### config.mk
export PLATFORM = ihp-sg13g2
export DESIGN_NAME = microcode_sequencer
export DESIGN_NICKNAME = d
export VERILOG_FILES = /design/src/rtl/cpu_ctrl_pkg.sv /design/src/rtl/microcode_rom.sv /design/src/rtl/microcode_sequencer.sv
export SDC_FILE = /design/constraint.sdc
export NUM_CORES = 1
export LEC_CHECK = 0
export ABC_AREA = 1
export BUFFER_PORTS_ARGS = -buffer_cell sg13g2_buf_2
export CAP_MARGIN = 20
export CORE_AREA = 25 25 88 91
export DETAILED_ROUTE_END_ITERATION = 8
export DIE_AREA = 0 0 113 116
export PLACE_DENSITY_LB_ADDON = 0.1
export RECOVER_POWER = 100
export SYNTH_ARGS = -nofsm -noshare
export SYNTH_HDL_FRONTEND = slang
export SYNTH_SLANG_ARGS = --single-unit
### constraint.sdc
create_clock -name clk -period 1 [get_ports clk]
set_input_delay 0.2 -clock clk [delete_from_list [all_inputs] [get_ports clk]]
set_output_delay 0.2 -clock clk [all_outputs]
set_load 0.02 [all_outputs]
### src/rtl/cpu_ctrl_pkg.sv
// Shared types for the SAP-1.5 control unit: opcode encoding and the
// per-cycle control word that fans out to every datapath strobe.
package cpu_ctrl_pkg;

  localparam int unsigned OPCODE_W    = 4;
  localparam int unsigned STEP_W      = 3;
  localparam int unsigned FETCH_STEPS = 2;

  typedef enum logic [3:0] {
    OP_NOP = 4'h0,
    OP_LDA = 4'h1,
    OP_LDB = 4'h2,
    OP_ADD = 4'h3,
    OP_SUB = 4'h4,
    OP_STA = 4'h5,
    OP_LDI = 4'h6,
    OP_JMP = 4'h7,
    OP_JC  = 4'h8,
    OP_JZ  = 4'h9,
    OP_OUT = 4'hE,
    OP_HLT = 4'hF
  } opcode_t;

  typedef struct packed {
    logic pc_inc;
    logic pc_load;
    logic pc_oe;
    logic mar_load;
    logic ram_oe;
    logic ram_we;
    logic ir_load;
    logic ir_oe;
    logic a_load;
    logic a_oe;
    logic b_load;
    logic alu_sub;
    logic alu_oe;
    logic flags_load;
    logic out_load;
  } ctrl_word_t;

endpackage

### src/rtl/microcode_rom.sv
// Combinational microcode decode: (opcode, T-state, flags) -> control word,
// plus end-of-instruction and halt indications.
module microcode_rom
  import cpu_ctrl_pkg::*;
#(
  parameter int unsigned STEP_W = 3
) (
  input  logic [3:0]        opcode,
  input  logic [STEP_W-1:0] step,
  input  logic              flag_zero,
  input  logic              flag_carry,
  output ctrl_word_t        cw,
  output logic              last,
  output logic              hlt
);

  localparam logic [STEP_W-1:0] T0 = STEP_W'(0);
  localparam logic [STEP_W-1:0] T1 = STEP_W'(1);
  localparam logic [STEP_W-1:0] T2 = STEP_W'(FETCH_STEPS);
  localparam logic [STEP_W-1:0] T3 = STEP_W'(FETCH_STEPS + 1);
  localparam logic [STEP_W-1:0] T4 = STEP_W'(FETCH_STEPS + 2);

  opcode_t op;
  assign op = opcode_t'(opcode);

  // Decode one microstep; unreachable steps end the instruction so a stray
  // step value always falls back to fetch.
  always_comb begin
    cw   = '0;
    last = 1'b0;
    hlt  = 1'b0;
    case (step)
      T0: begin
        cw.pc_oe    = 1'b1;
        cw.mar_load = 1'b1;
      end
      T1: begin
        cw.ram_oe  = 1'b1;
        cw.ir_load = 1'b1;
        cw.pc_inc  = 1'b1;
      end
      T2: begin
        case (op)
          OP_LDA, OP_LDB, OP_ADD, OP_SUB, OP_STA: begin
            cw.ir_oe    = 1'b1;
            cw.mar_load = 1'b1;
          end
          OP_LDI: begin
            cw.ir_oe  = 1'b1;
            cw.a_load = 1'b1;
            last      = 1'b1;
          end
          OP_JMP: begin
            cw.ir_oe   = 1'b1;
            cw.pc_load = 1'b1;
            last       = 1'b1;
          end
          OP_JC: begin
            cw.ir_oe   = flag_carry;
            cw.pc_load = flag_carry;
            last       = 1'b1;
          end
          OP_JZ: begin
            cw.ir_oe   = flag_zero;
            cw.pc_load = flag_zero;
            last       = 1'b1;
          end
          OP_OUT: begin
            cw.a_oe     = 1'b1;
            cw.out_load = 1'b1;
            last        = 1'b1;
          end
          OP_HLT:  hlt  = 1'b1;
          default: last = 1'b1;
        endcase
      end
      T3: begin
        case (op)
          OP_LDA: begin
            cw.ram_oe = 1'b1;
            cw.a_load = 1'b1;
            last      = 1'b1;
          end
          OP_LDB: begin
            cw.ram_oe = 1'b1;
            cw.b_load = 1'b1;
            last      = 1'b1;
          end
          OP_ADD, OP_SUB: begin
            cw.ram_oe = 1'b1;
            cw.b_load = 1'b1;
          end
          OP_STA: begin
            cw.a_oe   = 1'b1;
            cw.ram_we = 1'b1;
            last      = 1'b1;
          end
          default: last = 1'b1;
        endcase
      end
      T4: begin
        case (op)
          OP_ADD, OP_SUB: begin
            cw.alu_oe     = 1'b1;
            cw.a_load     = 1'b1;
            cw.flags_load = 1'b1;
            cw.alu_sub    = (op == OP_SUB);
            last          = 1'b1;
          end
          default: last = 1'b1;
        endcase
      end
      default: last = 1'b1;
    endcase
  end

endmodule

### src/rtl/microcode_sequencer.sv
// SAP-1.5 control unit: T-state counter and halt latch around the microcode
// decode, with outputs forced low during reset and while halted.
module microcode_sequencer #(
  parameter int unsigned OPCODE_W = 4,
  parameter int unsigned STEP_W   = 3
) (
  input  logic                clk,
  input  logic                reset,
  input  logic [OPCODE_W-1:0] opcode,
  input  logic                flag_zero,
  input  logic                flag_carry,
  output logic                pc_inc,
  output logic                pc_load,
  output logic                pc_oe,
  output logic                mar_load,
  output logic                ram_oe,
  output logic                ram_we,
  output logic                ir_load,
  output logic                ir_oe,
  output logic                a_load,
  output logic                a_oe,
  output logic                b_load,
  output logic                alu_sub,
  output logic                alu_oe,
  output logic                flags_load,
  output logic                out_load,
  output logic                halted,
  output logic [STEP_W-1:0]   step
);

  logic [STEP_W-1:0]       step_q, step_d;
  logic                    halted_q, halted_d;
  cpu_ctrl_pkg::ctrl_word_t cw_rom, cw;
  logic                    last, hlt;

  microcode_rom #(
    .STEP_W (STEP_W)
  ) u_rom (
    .opcode     (opcode[3:0]),
    .step       (step_q),
    .flag_zero  (flag_zero),
    .flag_carry (flag_carry),
    .cw         (cw_rom),
    .last       (last),
    .hlt        (hlt)
  );

  // Next step/halt: freeze once halted, wrap to T0 after the last microstep.
  always_comb begin
    step_d   = step_q;
    halted_d = halted_q;
    if (!halted_q) begin
      if (hlt) begin
        halted_d = 1'b1;
      end else if (last) begin
        step_d = '0;
      end else begin
        step_d = step_q + STEP_W'(1);
      end
    end
  end

  // Sequencer state registers with synchronous reset.
  always_ff @(posedge clk) begin
    if (reset) begin
      step_q   <= '0;
      halted_q <= 1'b0;
    end else begin
      step_q   <= step_d;
      halted_q <= halted_d;
    end
  end

  // Gate the control word so nothing strobes during reset or after halt.
  always_comb begin
    cw = cw_rom;
    if (reset || halted_q) cw = '0;
  end

  assign pc_inc     = cw.pc_inc;
  assign pc_load    = cw.pc_load;
  assign pc_oe      = cw.pc_oe;
  assign mar_load   = cw.mar_load;
  assign ram_oe     = cw.ram_oe;
  assign ram_we     = cw.ram_we;
  assign ir_load    = cw.ir_load;
  assign ir_oe      = cw.ir_oe;
  assign a_load     = cw.a_load;
  assign a_oe       = cw.a_oe;
  assign b_load     = cw.b_load;
  assign alu_sub    = cw.alu_sub;
  assign alu_oe     = cw.alu_oe;
  assign flags_load = cw.flags_load;
  assign out_load   = cw.out_load;
  assign halted     = halted_q;
  assign step       = step_q;

endmodule

### ihp-sg13g2_excerpts/config.mk
# From ihp-sg13g2/config.mk (excerpt)
# A value set with ?= is a default, which the design's own settings replace.
export DONT_USE_CELLS += \
sg13g2_lgcp_1 \
sg13g2_sighold \
sg13g2_slgcp_1 \
sg13g2_dfrbp_2
export IO_PLACER_V ?= Metal2
export IO_PLACER_H ?= Metal3
export CORE_MARGIN ?= 17.5
export PLACE_DENSITY ?= 0.65
export MIN_ROUTING_LAYER    ?= Metal2
export MAX_ROUTING_LAYER    ?= Metal5
### ihp-sg13g2_excerpts/tech.lef
# From ihp-sg13g2/lef/sg13g2_tech.lef (excerpt)
LAYER Metal1
  TYPE ROUTING ;
  DIRECTION HORIZONTAL ;
  PITCH 0.42 ;
  WIDTH 0.16 ;
END Metal1
LAYER Metal2
  TYPE ROUTING ;
  DIRECTION VERTICAL ;
  PITCH 0.48 ;
  WIDTH 0.20 ;
END Metal2
LAYER Metal3
  TYPE ROUTING ;
  DIRECTION HORIZONTAL ;
  PITCH 0.42 ;
  WIDTH 0.20 ;
END Metal3
LAYER Metal4
  TYPE ROUTING ;
  DIRECTION VERTICAL ;
  PITCH 0.48 ;
  WIDTH 0.20 ;
END Metal4
LAYER Metal5
  TYPE ROUTING ;
  DIRECTION HORIZONTAL ;
  PITCH 0.42 ;
  WIDTH 0.20 ;
END Metal5
# From ihp-sg13g2/lef/sg13g2_stdcell.lef (excerpt)
SITE CoreSite
  CLASS CORE ;
  SIZE 0.48 BY 3.78 ;
END CoreSite
### ihp-sg13g2_excerpts/setRC.tcl
# From ihp-sg13g2/setRC.tcl (excerpt)
# Resistance in kohm and capacitance in pF, per um of wire. Final timing uses extracted values instead.
set_layer_rc -layer Metal2 -resistance 2.53519E-03 -capacitance 1.69121E-04
set_layer_rc -layer Metal3 -resistance 1.54329E-03 -capacitance 1.82832E-04
set_layer_rc -layer Metal4 -resistance 6.31424E-04 -capacitance 1.66454E-04
set_layer_rc -layer Metal5 -resistance 6.84051E-04 -capacitance 8.57431E-05
set_wire_rc -signal -resistance 2.07259E-03 -capacitance 1.73072E-04
set_wire_rc -clock -resistance 2.48603E-03 -capacitance 1.44812E-04
### ihp-sg13g2_excerpts/cells.lib
/* An excerpt, not the whole library; the values are those that the flow read. It holds, for a
   selection of cell families, the type with the most total area after synthesis of run 1. It also
   covers part of the worst setup path after layout of run 1. Delay tables are given for some arcs
   of that path, cut to the rows and columns near its slews and loads. The other tables are samples,
   cut to their first index points. Everything else is left out. */
/* ihp-sg13g2/lib/sg13g2_stdcell_typ_1p20V_25C.lib */
library (sg13g2_stdcell_typ_1p20V_25C) {
  delay_model : table_lookup;
  capacitive_load_unit (1,pf);
  leakage_power_unit : "1pW";
  time_unit : "1ns";
  voltage_unit : "1V";
  nom_temperature : 25;
  nom_voltage : 1.2;
  operating_conditions (sg13g2_stdcell_typ_1p20V_25C) {
    process : 1;
    temperature : 25;
    voltage : 1.2;
  }
  lu_table_template (TIMING_DELAY_7x7ds1) {
    variable_1 : input_net_transition;
    variable_2 : total_output_net_capacitance;
  }
  power_lut_template (passive_POWER_7x1ds1) {
    variable_1 : input_transition_time;
  }
  cell (sg13g2_buf_1) {
    area : 7.2576;
    pin (X) {
      direction : "output";
      function : "A";
      max_capacitance : 0.3;
      timing () {
        related_pin : "A";
        timing_sense : positive_unate;
        timing_type : combinational;
        cell_fall (TIMING_DELAY_7x7ds1) {
          index_1 ("0.0186, 0.0966, 0.174");
          index_2 ("0.001, 0.0234, 0.039");
          values ( \
            "0.0526983, 0.107891, 0.142774", \
            "0.0854813, 0.142136, 0.177085", \
            "0.105421, 0.163464, 0.198522" \
          );
        }
      }
    }
    pin (A) {
      direction : "input";
      capacitance : 0.00226339;
    }
  }
  cell (sg13g2_buf_2) {
    area : 9.072;
    pin (X) {
      direction : "output";
      function : "A";
      max_capacitance : 0.6;
      timing () {
        related_pin : "A";
        timing_sense : positive_unate;
        timing_type : combinational;
        cell_rise (TIMING_DELAY_7x7ds1) {
          index_1 ("0.0186, 0.0966");
          index_2 ("0.001, 0.0468");
          values ( \
            "0.0560683, 0.126202", \
            "0.0935084, 0.164723" \
          );
        }
      }
    }
    pin (A) {
      direction : "input";
      capacitance : 0.00261926;
    }
  }
  cell (sg13g2_dfrbpq_1) {
    area : 48.9888;
    cell_leakage_power : 510.516;
    pin (Q) {
      direction : "output";
      function : "IQ";
      max_capacitance : 0.3;
    }
    pin (CLK) {
      direction : "input";
      capacitance : 0.00276968;
      internal_power () {
        rise_power (passive_POWER_7x1ds1) {
          index_1 ("0.0186, 0.0966, 0.174");
          values ( \
            "0.0110468, 0.0106605, 0.0106869" \
          );
        }
      }
    }
    pin (D) {
      direction : "input";
      capacitance : 0.00141962;
    }
    pin (RESET_B) {
      direction : "input";
      capacitance : 0.00508666;
    }
    ff (IQ,IQN) {
      clear : "RESET_B'";
      clocked_on : "CLK";
      next_state : "D";
    }
  }
  cell (sg13g2_dfrbpq_2) {
    area : 50.8032;
    pin (Q) {
      direction : "output";
      function : "IQ";
      max_capacitance : 0.6;
      timing () {
        related_pin : "CLK";
        timing_sense : non_unate;
        timing_type : rising_edge;
        cell_rise (TIMING_DELAY_7x7ds1) {
          index_1 ("0.0186, 0.0966, 0.174");
          index_2 ("0.001, 0.0468, 0.078");
          values ( \
            "0.167479, 0.239245, 0.282804", \
            "0.205028, 0.276785, 0.320311", \
            "0.230715, 0.302456, 0.345941" \
          );
        }
      }
    }
    pin (CLK) {
      direction : "input";
      capacitance : 0.00277906;
    }
    pin (D) {
      direction : "input";
      capacitance : 0.00142328;
    }
    pin (RESET_B) {
      direction : "input";
      capacitance : 0.00513072;
    }
    ff (IQ,IQN) {
      clear : "RESET_B'";
      clocked_on : "CLK";
      next_state : "D";
    }
  }
  cell (sg13g2_inv_1) {
    area : 5.4432;
    cell_leakage_power : 63.0032;
    pin (Y) {
      direction : "output";
      function : "!(A)";
      max_capacitance : 0.3;
    }
    pin (A) {
      direction : "input";
      capacitance : 0.00286745;
    }
  }
  cell (sg13g2_inv_4) {
    area : 10.8864;
    pin (Y) {
      direction : "output";
      function : "!(A)";
      max_capacitance : 1.2;
      timing () {
        related_pin : "A";
        timing_sense : negative_unate;
        timing_type : combinational;
        cell_fall (TIMING_DELAY_7x7ds1) {
          index_1 ("0.0186, 0.0966");
          index_2 ("0.001, 0.0936, 0.156");
          values ( \
            "0.0162646, 0.0721143, 0.106943", \
            "0.0319803, 0.117677, 0.155566" \
          );
        }
      }
    }
    pin (A) {
      direction : "input";
      capacitance : 0.0112211;
    }
  }
  cell (sg13g2_nand2_1) {
    area : 7.2576;
    cell_leakage_power : 81.2456;
    pin (Y) {
      direction : "output";
      function : "!(A*B)";
      max_capacitance : 0.3;
    }
    pin (A) {
      direction : "input";
      capacitance : 0.00288593;
    }
    pin (B) {
      direction : "input";
      capacitance : 0.00297812;
    }
  }
  cell (sg13g2_nand2_2) {
    area : 10.8864;
    pin (Y) {
      direction : "output";
      function : "!(A*B)";
      max_capacitance : 0.6;
      timing () {
        related_pin : "A";
        timing_sense : negative_unate;
        timing_type : combinational;
        cell_fall (TIMING_DELAY_7x7ds1) {
          index_1 ("0.0186, 0.0966, 0.174");
          index_2 ("0.001, 0.0468");
          values ( \
            "0.027759, 0.128487", \
            "0.0486642, 0.169885", \
            "0.0604594, 0.205843" \
          );
        }
      }
    }
    pin (A) {
      direction : "input";
      capacitance : 0.00559162;
    }
    pin (B) {
      direction : "input";
      capacitance : 0.00571313;
    }
  }
  cell (sg13g2_nand3b_1) {
    area : 12.7008;
    pin (Y) {
      direction : "output";
      function : "!(!A_N*B*C)";
      max_capacitance : 0.3;
      timing () {
        related_pin : "B";
        timing_sense : negative_unate;
        timing_type : combinational;
        cell_rise (TIMING_DELAY_7x7ds1) {
          index_1 ("0.0186, 0.0966, 0.174");
          index_2 ("0.001, 0.0234");
          values ( \
            "0.0291764, 0.0932452", \
            "0.0570372, 0.136611", \
            "0.0722879, 0.171515" \
          );
        }
      }
    }
    pin (A_N) {
      direction : "input";
      capacitance : 0.00222256;
    }
    pin (B) {
      direction : "input";
      capacitance : 0.00297309;
    }
    pin (C) {
      direction : "input";
      capacitance : 0.00298984;
    }
  }
  cell (sg13g2_nor2_1) {
    area : 7.2576;
    cell_leakage_power : 82.9235;
    pin (Y) {
      direction : "output";
      function : "!(A+B)";
      max_capacitance : 0.3;
      timing () {
        related_pin : "B";
        timing_sense : negative_unate;
        timing_type : combinational;
        cell_rise (TIMING_DELAY_7x7ds1) {
          index_1 ("0.0186, 0.0966");
          index_2 ("0.001, 0.0234, 0.039");
          values ( \
            "0.0354437, 0.167884, 0.257977", \
            "0.0583183, 0.203188, 0.293381" \
          );
        }
      }
    }
    pin (A) {
      direction : "input";
      capacitance : 0.00304068;
    }
    pin (B) {
      direction : "input";
      capacitance : 0.00291906;
    }
  }
}
# Word level (Yosys, flattened, before mapping)
# Index checks and enable logic that the tools add are counted.
# totals
reg_bits,4
latch_bits,0
ramBits,0
romBits,0
input_bits,8
out_inout_bits,19
wordCells,62
mem_count,0
# classes
addsub,1
n_mul,0
div,0
magnitude_cmp,0
n_eq_ne,15
shifts,0
n_mux,32
bitwise_logic,2
n_reduce_logical,10
# op_table
operator,n
1-bit two-way mux,21
4-bit by 3-bit == test with 1-bit output (second input constant),4
4-bit == test (second input constant),4
15-bit two-way mux,1
1-bit one-hot mux with 3 select lines,4
3-bit two-way mux,3
4-bit by 2-bit == test with 1-bit output (second input constant),2
7-bit OR reduction,1
3-bit by 2-bit == test with 1-bit output (second input constant),2
1-bit one-hot mux with 2 select lines,3
6-bit OR reduction,1
5-bit OR reduction,1
4-bit by 1-bit == test with 1-bit output (second input constant),1
2-bit OR reduction,2
4-bit OR reduction,1
3-bit by 1-bit adder with 3-bit output (second input constant),1
3-bit by 1-bit == test with 1-bit output (second input constant),1
3-bit == test (second input constant),1
3-bit logical NOT,1
3-bit OR reduction,1
1-bit NOT,2
2-bit AND reduction,1
1-bit logical OR,1

# Logic depth before layout (Yosys ltp)
# Gate-level depths: netlist of run 1.
# logic_depth
depth_word,5
depth_mapped,8
mapped_depth_nobuf,8

# Hierarchy
# From an unflattened synthesis of run 1, not the netlist that was laid out.
# hier_totals
cells_unflattened,105
hier_area_um2,1112.2
# modules_own_cells
module,instances,cells_per_inst,area_each_um2,seq_area_each_um2
microcode_sequencer,1,43,596.9,196.0
microcode_rom,1,62,515.3,0.0

# Worst setup path before layout of run 1
# OpenSTA, ideal clock, no wires.
# synth_path
kind,register to output
startpoint,reg step_q[0] (netlist: step[0])
endpoint,out ram_oe
arrival_time_ps,977
t_required_ps,800
slack_ps,-177
stages_incl_launch_ff,4
n_path_buf,0
cell_sequence,dfrbpq_1 > inv_1 > nor4_1 > nand3b_1
# synth_between
elab_chain_cells,3
word_cells_on_any_way,4
cone_classes,2 x eq/ne; 2 x mux
# synth_lines
item,line_no,source
"start, declared",microcode_sequencer.sv:31,"logic [STEP_W-1:0] step_q, step_d;"
"start signal, assigned",microcode_sequencer.sv:69,step_q <= step_d;
3-bit by 2-bit == test with 1-bit output or 3-bit by 1-bit == test with 1-bit output (tied branches),microcode_rom.sv:32,case (step)
1-bit one-hot mux with 2 select lines *,microcode_rom.sv:32,
15-bit two-way mux *,microcode_sequencer.sv:77,if (reset || halted_q) cw = '0;
"end, declared",microcode_sequencer.sv:16,"output logic ram_oe,"
# Mark *: on every way between the ends. The rest lies on a longest branch, timed or not.

# Worst setup path after layout of run 1
# layout_path
startpoint,reg step_q[1] (netlist: step[1])
endpoint,out ram_oe
# Same word-level chain as after synthesis.

# Use of the excerpt's cells after synthesis of run 1
# synth_cells_by_type
lib_cell,n,total_area_um2
dfrbpq_1,4,196.0
nand2_1,19,137.9
inv_1,10,54.4
nor2_1,7,50.8
inv_4,3,32.7
nand3b_1,2,25.4
nand2_2,2,21.8
buf_1,2,14.5
types not in the excerpt (15),35,353.8
all cells,84,887.2

# Slew, load and delay along the final worst setup path of run 1
# With extracted wires. A load is pins plus wire; the timer also models wire resistance, so a delay can differ from the table's value at that load.
# layout_path_start
kind,register to output
launch_clk_at_ns,0.1342
# layout_path_arcs
lib_cell,arc,edges,input_wire_delay_ns,input_transition_ns,fanout,load_cap_pF,arc_delay_ns
dfrbpq_2,CLK to Q,rise to rise,0.0000,0.0318,3,0.0199,0.2034
inv_4,A to Y,rise to fall,0.0002,0.0527,3,0.0156,0.0340
nor2_1,B to Y,fall to rise,0.0002,0.0230,1,0.0069,0.0719
nand2_2,A to Y,rise to fall,0.0001,0.0748,3,0.0136,0.0746
buf_1,A to X,fall to fall,0.0001,0.0592,1,0.0073,0.0855
nor2_2,B to Y,fall to rise,0.0001,0.0327,2,0.0096,0.0619
nand2_2,A to Y,rise to fall,0.0001,0.0573,2,0.0124,0.0658
nand3b_1,B to Y,fall to rise,0.0002,0.0532,1,0.0032,0.0486
buf_2,A to X,rise to rise,0.0000,0.0483,1,0.0233,0.1045
# layout_capture
arrival_time_ns,0.8856
t_required_ns,0.8000
slack_ns,-0.0856

==> impl_metrics.json, run 1 <==
{
  "ys_seq_elements": 4,
  "initial_core_util": 0.221,
  "worstMarginPinSlew_ns": 0.157,
  "ant_nets": 0,
  "overflow": 0,
  "wl_per_cell_um": 18.0,
  "crit_path_max_fanout": 3,
  "drt_first_iter_violations": 24,
  "synth_seq_area_share": 0.221,
  "drc_errors": 0,
  "cts_buffers": 3,
  "syn_area_um2": 887,
  "rsz0062_at_grt": "true",
  "cts_tree": "done",
  "start_kind": "flip-flop",
  "syn_inst": 84,
  "max_freq_mhz": 921,
  "violations": "negative setup slack",
  "tap_cells": 0,
  "grt_pass1_vias": 732,
  "synth.avg_cell_area_um2": 10.6,
  "min_path_type": "in -> reg",
  "final_max_slew_viol_count": 0,
  "ys_types": 23,
  "required_ns": 0.80,
  "wl_mm": 2.79,
  "cts.path.max_buffers": 2,
  "pin_count": 27,
  "rows": 17,
  "total_power_w": 0.000559,
  "clk_latency_ns": 0.14,
  "timing_worst_setup_path_type": "reg -> out",
  "cp.arrival_ns": 0.89,
  "fin_ws_ns": -0.0856,
  "p_leak_nw": 156,
  "root_buffer": "buf_2",
  "dieArea_um2": 13100,
  "period_minus_slack_ns": 1.09,
  "layout.nets": 165,
  "portBuffers": 26,
  "status": "finished with violations",
  "dr.pass1.iters": 4,
  "ys.flop_type": "dfrbpq_1",
  "ir_drop_mv": 2.39,
  "drive_above_1_share": 0.432,
  "final-setup-viol-count": 15,
  "gp_congestion": 0.512,
  "grt_usage": 0.0299,
  "dieHeight_um": 116,
  "relSlewSlack": 0.938,
  "grt_max_degree": 6,
  "hold_violations": 0,
  "hpwl_mm": 2.35,
  "grt_pass1_wl_mm": 4.35,
  "path_clk_slew_ns": 0.03,
  "instances_no_fill": 155,
  "powerDensity_nw_per_um2": 343,
  "end_kind": "output port",
  "dp.cells": 139,
  "cts_sinks": 4,
  "vias": 704,
  "cap_violations": 0,
  "dieWidth_um": 113,
  "n_antenna_cell": 0,
  "period_share": 1.09,
  "area_delta_synth_final_pct": 83.6,
  "yosysWarnings": 1,
  "skew_ns": 0.00234,
  "coreArea_um2": 4010,
  "antenna_found_initial": 0,
  "drv_fanout": 0,
  "drt-vias-per-instance": 4.54,
  "h-tree-depth": 1
}
-- what timing repair did --
action	CTS	global route
resized for setup	13	8
setup endpoints to repair	15	15
hold buffers	0	0
pin swaps	5	4
hold endpoints to repair	0	0
setup buffers	5	8
-- critical path: stages, from the launching register on --
cell and delay (ns):
dfrbpq_2 0.20, inv_4 0.03, nor2_1 0.07, nand2_2 0.07
buf_1 0.09, nor2_2 0.06, nand2_2 0.07, nand3b_1 0.05
buf_2 0.10
-- cell usage after synthesis (2+ instances only) --
cell | instances | area [µm²]
o21ai_1 | 3 | 27.2
buf_1 | 2 | 14.5
nand2_2 | 2 | 21.8
nor3_2 | 2 | 32.7
nand3b_1 | 2 | 25.4
nand2b_1 | 2 | 18.1
nor2_2 | 3 | 32.7
a21oi_1 | 5 | 45.4
inv_4 | 3 | 32.7
nor4_1 | 3 | 32.7
nor2_1 | 7 | 50.8
inv_2 | 4 | 29.0
inv_1 | 10 | 54.4
nand3_1 | 6 | 54.4
dfrbpq_1 | 4 | 196
nand2_1 | 19 | 138
-- power breakdown --
group | internal, W | total [W] | switching [W]
clock | 0.0000586 | 0.000103 | 0.0000439
sequential | 0.000233 | 0.000240 | 0.00000784
combinational | 0.000103 | 0.000216 | 0.000114
-- cell families after synthesis --
logic type	after synthesis	synth area share
AOI/OAI and AO/OA	9	0.0961
buffers and inverters	19	0.147
DFF	4	0.221
other	1	0.00818
and+or+nand+nor	51	0.528
-- placed cells by master, fill, tap and decap left out --
| cell | Yosys | layout |
|---|---|---|
| nand2_2 | 2 | 4 |
| inv_4 | 3 | 3 |
| nand2b_1 | 2 | 2 |
| nor2b_2 | 1 | 1 |
| nor2_2 | 3 | 6 |
| buf_1 | 2 | 34 |
| buf_4 | 0 | 1 |
| or2_1 | 1 | 1 |
| buf_2 | 0 | 29 |
| dfrbpq_2 | 0 | 4 |
| nand3_1 | 6 | 6 |
| o21ai_1 | 3 | 3 |
| nor2_1 | 7 | 4 |
| inv_1 | 10 | 8 |
| nor3_2 | 2 | 3 |
| a21oi_1 | 5 | 5 |
| nor4_2 | 1 | 4 |
| nand3b_1 | 2 | 2 |
| nand2_1 | 19 | 17 |
| tiehi | 1 | 4 |
| buf_8 | 0 | 6 |
| inv_2 | 4 | 6 |
| a21o_1 | 1 | 1 |
| and2_1 | 1 | 1 |
-- registers in the layout, indices dropped and copies added (netlist names) --
register / count
step: 3
halted: 1
-- path summary, 6_finish.rpt --
| check | startpoint | end | slack (ns) | depth (start not counted) |
|---|---|---|---|---|
| worst max register to register | step[1]$_SDFFE_PP0P_ | step[2]$_SDFFE_PP0P_ | 0.10 | 9 |
| worst min register to register | step[1]$_SDFFE_PP0P_ | step[1]$_SDFFE_PP0P_ | 0.39 | 4 |
| worst min-delay path | reset | halted$_SDFF_PP0_ | 0.28 | 3 |
| worst max-delay path | step[1]$_SDFFE_PP0P_ | ram_oe | -0.09 | 8 |
-- layer usage --
| layer | part of all wire | wire (µm) | vias up | GRT usage |
|---|---|---|---|---|
| Metal5 | 0 | 0 | - | 0 |
| Metal4 | 0 | 0 | 0 | 0 |
| Metal3 | 0.46 | 1270 | 0 | 0.0521 |
| Metal2 | 0.54 | 1520 | 298 | 0.0689 |
| Metal1 | - | - | 406 | - |
-- per-stage QoR --
stage / cell area, µm² / hold slack [ns] / setup slack (ns) / setup TNS, ns / utilization
floorplan: 929 / 0.258 / -0.103 / -0.172 / -
global placement: 1360 / 0.374 / -0.0697 / -0.375 / 0.339
detailed placement: 1360 / 0.384 / -0.0734 / -0.354 / 0.339
CTS: 1510 / 0.270 / -0.103 / -1.12 / 0.376
global route: 1630 / 0.285 / -0.178 / -1.97 / 0.406
finish: 1630 / 0.275 / -0.0856 / -0.823 / 0.406
-- layout make-up --
cell class | count | area (µm²)
fillers | 282 | 2380
tie cells | 4 | 29.0
multi-input cells | 60 | 611
repair buffers | 67 | 639
clock buffers | 3 | 27.2
flip-flops and latches | 4 | 203
inverters | 17 | 120
No activity file was read; power rests on OpenSTA's default activity.
==> inputs of run 2 (changes only) <==
--- a/config.mk
+++ b/config.mk
@@ -6,11 +6,11 @@
 export NUM_CORES = 1
 export LEC_CHECK = 0
 export ABC_AREA = 1
-export BUFFER_PORTS_ARGS = -buffer_cell sg13g2_buf_2
 export CAP_MARGIN = 20
 export CORE_AREA = 25 25 88 91
 export DETAILED_ROUTE_END_ITERATION = 8
 export DIE_AREA = 0 0 113 116
+export DONT_BUFFER_PORTS = 1
 export PLACE_DENSITY_LB_ADDON = 0.1
 export RECOVER_POWER = 100
 export SYNTH_ARGS = -nofsm -noshare
==> impl_metrics.json, run 2 (same netlist as run 1, synthesis figures left out) <==
{
  "pin_count": 27,
  "cp.arrival_ns": 0.88,
  "cts.path.max_buffers": 2,
  "drive_above_1_share": 0.442,
  "start_kind": "flip-flop",
  "ir_drop_mv": 2.89,
  "ant_nets": 0,
  "skew_ns": 0.00997,
  "n_antenna_cell": 0,
  "pwr-share-seq": 0.461,
  "vias": 614,
  "r2r_end": "step[2]$_SDFFE_PP0P_",
  "worst-path-stages": 6,
  "overflow": 0,
  "total_power_w": 0.000519,
  "crit_chain": "inv_4 > nor3_2 > nand2_2 > buf_2 > o21ai_1 > buf_2",
  "drt_first_iter_violations": 16,
  "wl_per_cell_um": 23.1,
  "reg2reg_depth": 9,
  "fin_ws_ns": -0.0799,
  "path_buf_inv": 3,
  "critPathLaunch": "step[1]$_SDFFE_PP0P_",
  "p_switching_w": 0.000156,
  "end_kind": "output port",
  "ff2ff_setup_slack_ns": 0.11,
  "cts_tree": "done",
  "path_clk_slew_ns": 0.04,
  "initial_core_util": 0.221,
  "internal-power_w": 0.000363,
  "dieWidth_um": 113,
  "timing_worst_setup_path_type": "reg -> out",
  "max_freq_mhz": 926,
  "portBuffers": 0,
  "p_clk_frac": 0.206,
  "final_max_slew_viol_count": 0,
  "wl_metal2_mm": 1.43,
  "swShare": 0.301,
  "instances_no_fill": 120,
  "cp_slowest_cell": "dfrbpq_2",
  "grt_pass1_wl_mm": 4.31,
  "p_leak_nw": 169,
  "drt-vias-per-instance": 5.12,
  "h-tree-depth": 1,
  "rsz0062_at_grt": "true",
  "final-setup-viol-count": 14,
  "cp_top_family": "buffers and inverters",
  "period_minus_slack_ns": 1.08,
  "metal3_length_mm": 1.31,
  "hold_violations": 0,
  "clk_latency_ns": 0.15,
  "wl_metal4_um": 39,
  "dieArea_um2": 13100,
  "layout.nets": 130,
  "cp_slowest_stage_delay_ns": 0.20,
  "dieHeight_um": 116,
  "grt_max_degree": 7,
  "min_path_type": "in -> reg",
  "cts_sinks": 4,
  "crit_end": "mar_load",
  "dr.pass1.iters": 3,
  "gp_congestion": 0.500,
  "grt_usage": 0.0311,
  "worstMarginPinSlew_ns": 0.230,
  "violations": "negative setup slack",
  "drc_errors": 0,
  "cpMostUsedCell": "buf_2",
  "coreArea_um2": 4010,
  "status": "finished with violations",
  "hpwl_mm": 2.29,
  "mostFrequentLayoutCell": "buf_1",
  "p_comb_frac": 0.333,
  "required_ns": 0.80,
  "rows": 17,
  "relSlewSlack": 0.908,
  "tap_cells": 0,
  "antenna_found_initial": 0,
  "dp.cells": 107,
  "reg2reg_from": "step[1]$_SDFFE_PP0P_",
  "drv_fanout": 0,
  "cap_violations": 0,
  "area_delta_synth_final_pct": 47.4,
  "layout_common_cells": "17 x buf_1, 14 x nand2_1, 14 x buf_2",
  "cts_buffers": 3,
  "crit_path_max_fanout": 3,
  "root_buffer": "buf_2",
  "largest_register_ff_count": 3,
  "grt_pass1_vias": 674,
  "period_share": 1.08,
  "powerDensity_nw_per_um2": 397,
  "wl_mm": 2.77
}
[run 2: cell count changes in the layout (fill, tap and decap cells not counted), moves of 2 or more]
cell | before | now
buf_1 | 34 | 17
buf_2 | 29 | 14
buf_8 | 6 | 3
nand2_1 | 17 | 14
nand2_2 | 4 | 7
nor2_1 | 4 | 6
nor2_2 | 6 | 4
[run 2: timing repair]
action,CTS,global route
endpoints found under the setup margin,15,19
setup buffers,9,4
resized for setup,18,10
hold buffers,0,0
pin swaps,7,6
[run 2: layer usage]
metal | track usage | share of wire
Metal5 | 0 | 0
Metal4 | 0 | 0.014
Metal3 | 0.0526 | 0.47
Metal2 | 0.0735 | 0.51
[run 2: power by group through the flow]
stage | logic (W) | clock network, W | registers, W
2_1_floorplan | 0.0000807 | 0 | 0.000252
3_3_place_gp | 0.000136 | 0 | 0.000243
3_5_place_dp | 0.000133 | 0 | 0.000243
4_1_cts | 0.000161 | 0.000108 | 0.000239
5_1_grt | 0.000196 | 0.000119 | 0.000240
6_report | 0.000173 | 0.000107 | 0.000239
[run 2: worst min-delay path: stages]
cell	delay, ns
nor2_2	0.02
nand2_2	0.03
o21ai_1	0.04
[run 2: cell type report]
cell class,instances,area (µm²)
Clock buffer,3,27.2
Tie cell,4,29.0
Inverter,17,122
Multi-Input combinational cell,60,619
Fill cell,306,2700
Timing Repair Buffer,32,308
Sequential cell,4,203
[run 2: metrics by stage]
stage | worst slack (ns) | utilization | hold WS [ns] | TNS, ns | instance area (µm²)
after floorplan | -0.103 | - | 0.258 | -0.172 | 929
after global placement | -0.0134 | 0.273 | 0.267 | -0.0225 | 1100
after detailed placement | -0.00791 | 0.273 | 0.265 | -0.0235 | 1100
after CTS | -0.110 | 0.314 | 0.120 | -0.907 | 1260
after global routing | -0.170 | 0.326 | 0.172 | -1.80 | 1310
final | -0.0799 | 0.326 | 0.173 | -0.677 | 1310
[run 2: how the worst min path moves through the flow]
stage / from / endpoint / slack [ns] / depth (start not counted)
after global routing: reset / step[2]$_SDFFE_PP0P_ / 0.17 / 3
after global placement: reset / halted$_SDFF_PP0_ / 0.27 / 1
final: reset / step[2]$_SDFFE_PP0P_ / 0.17 / 3
after detailed placement: reset / halted$_SDFF_PP0_ / 0.27 / 1
after floorplan: reset / halted$_SDFF_PP0_ / 0.26 / 1
after CTS: reset / halted$_SDFF_PP0_ / 0.12 / 1
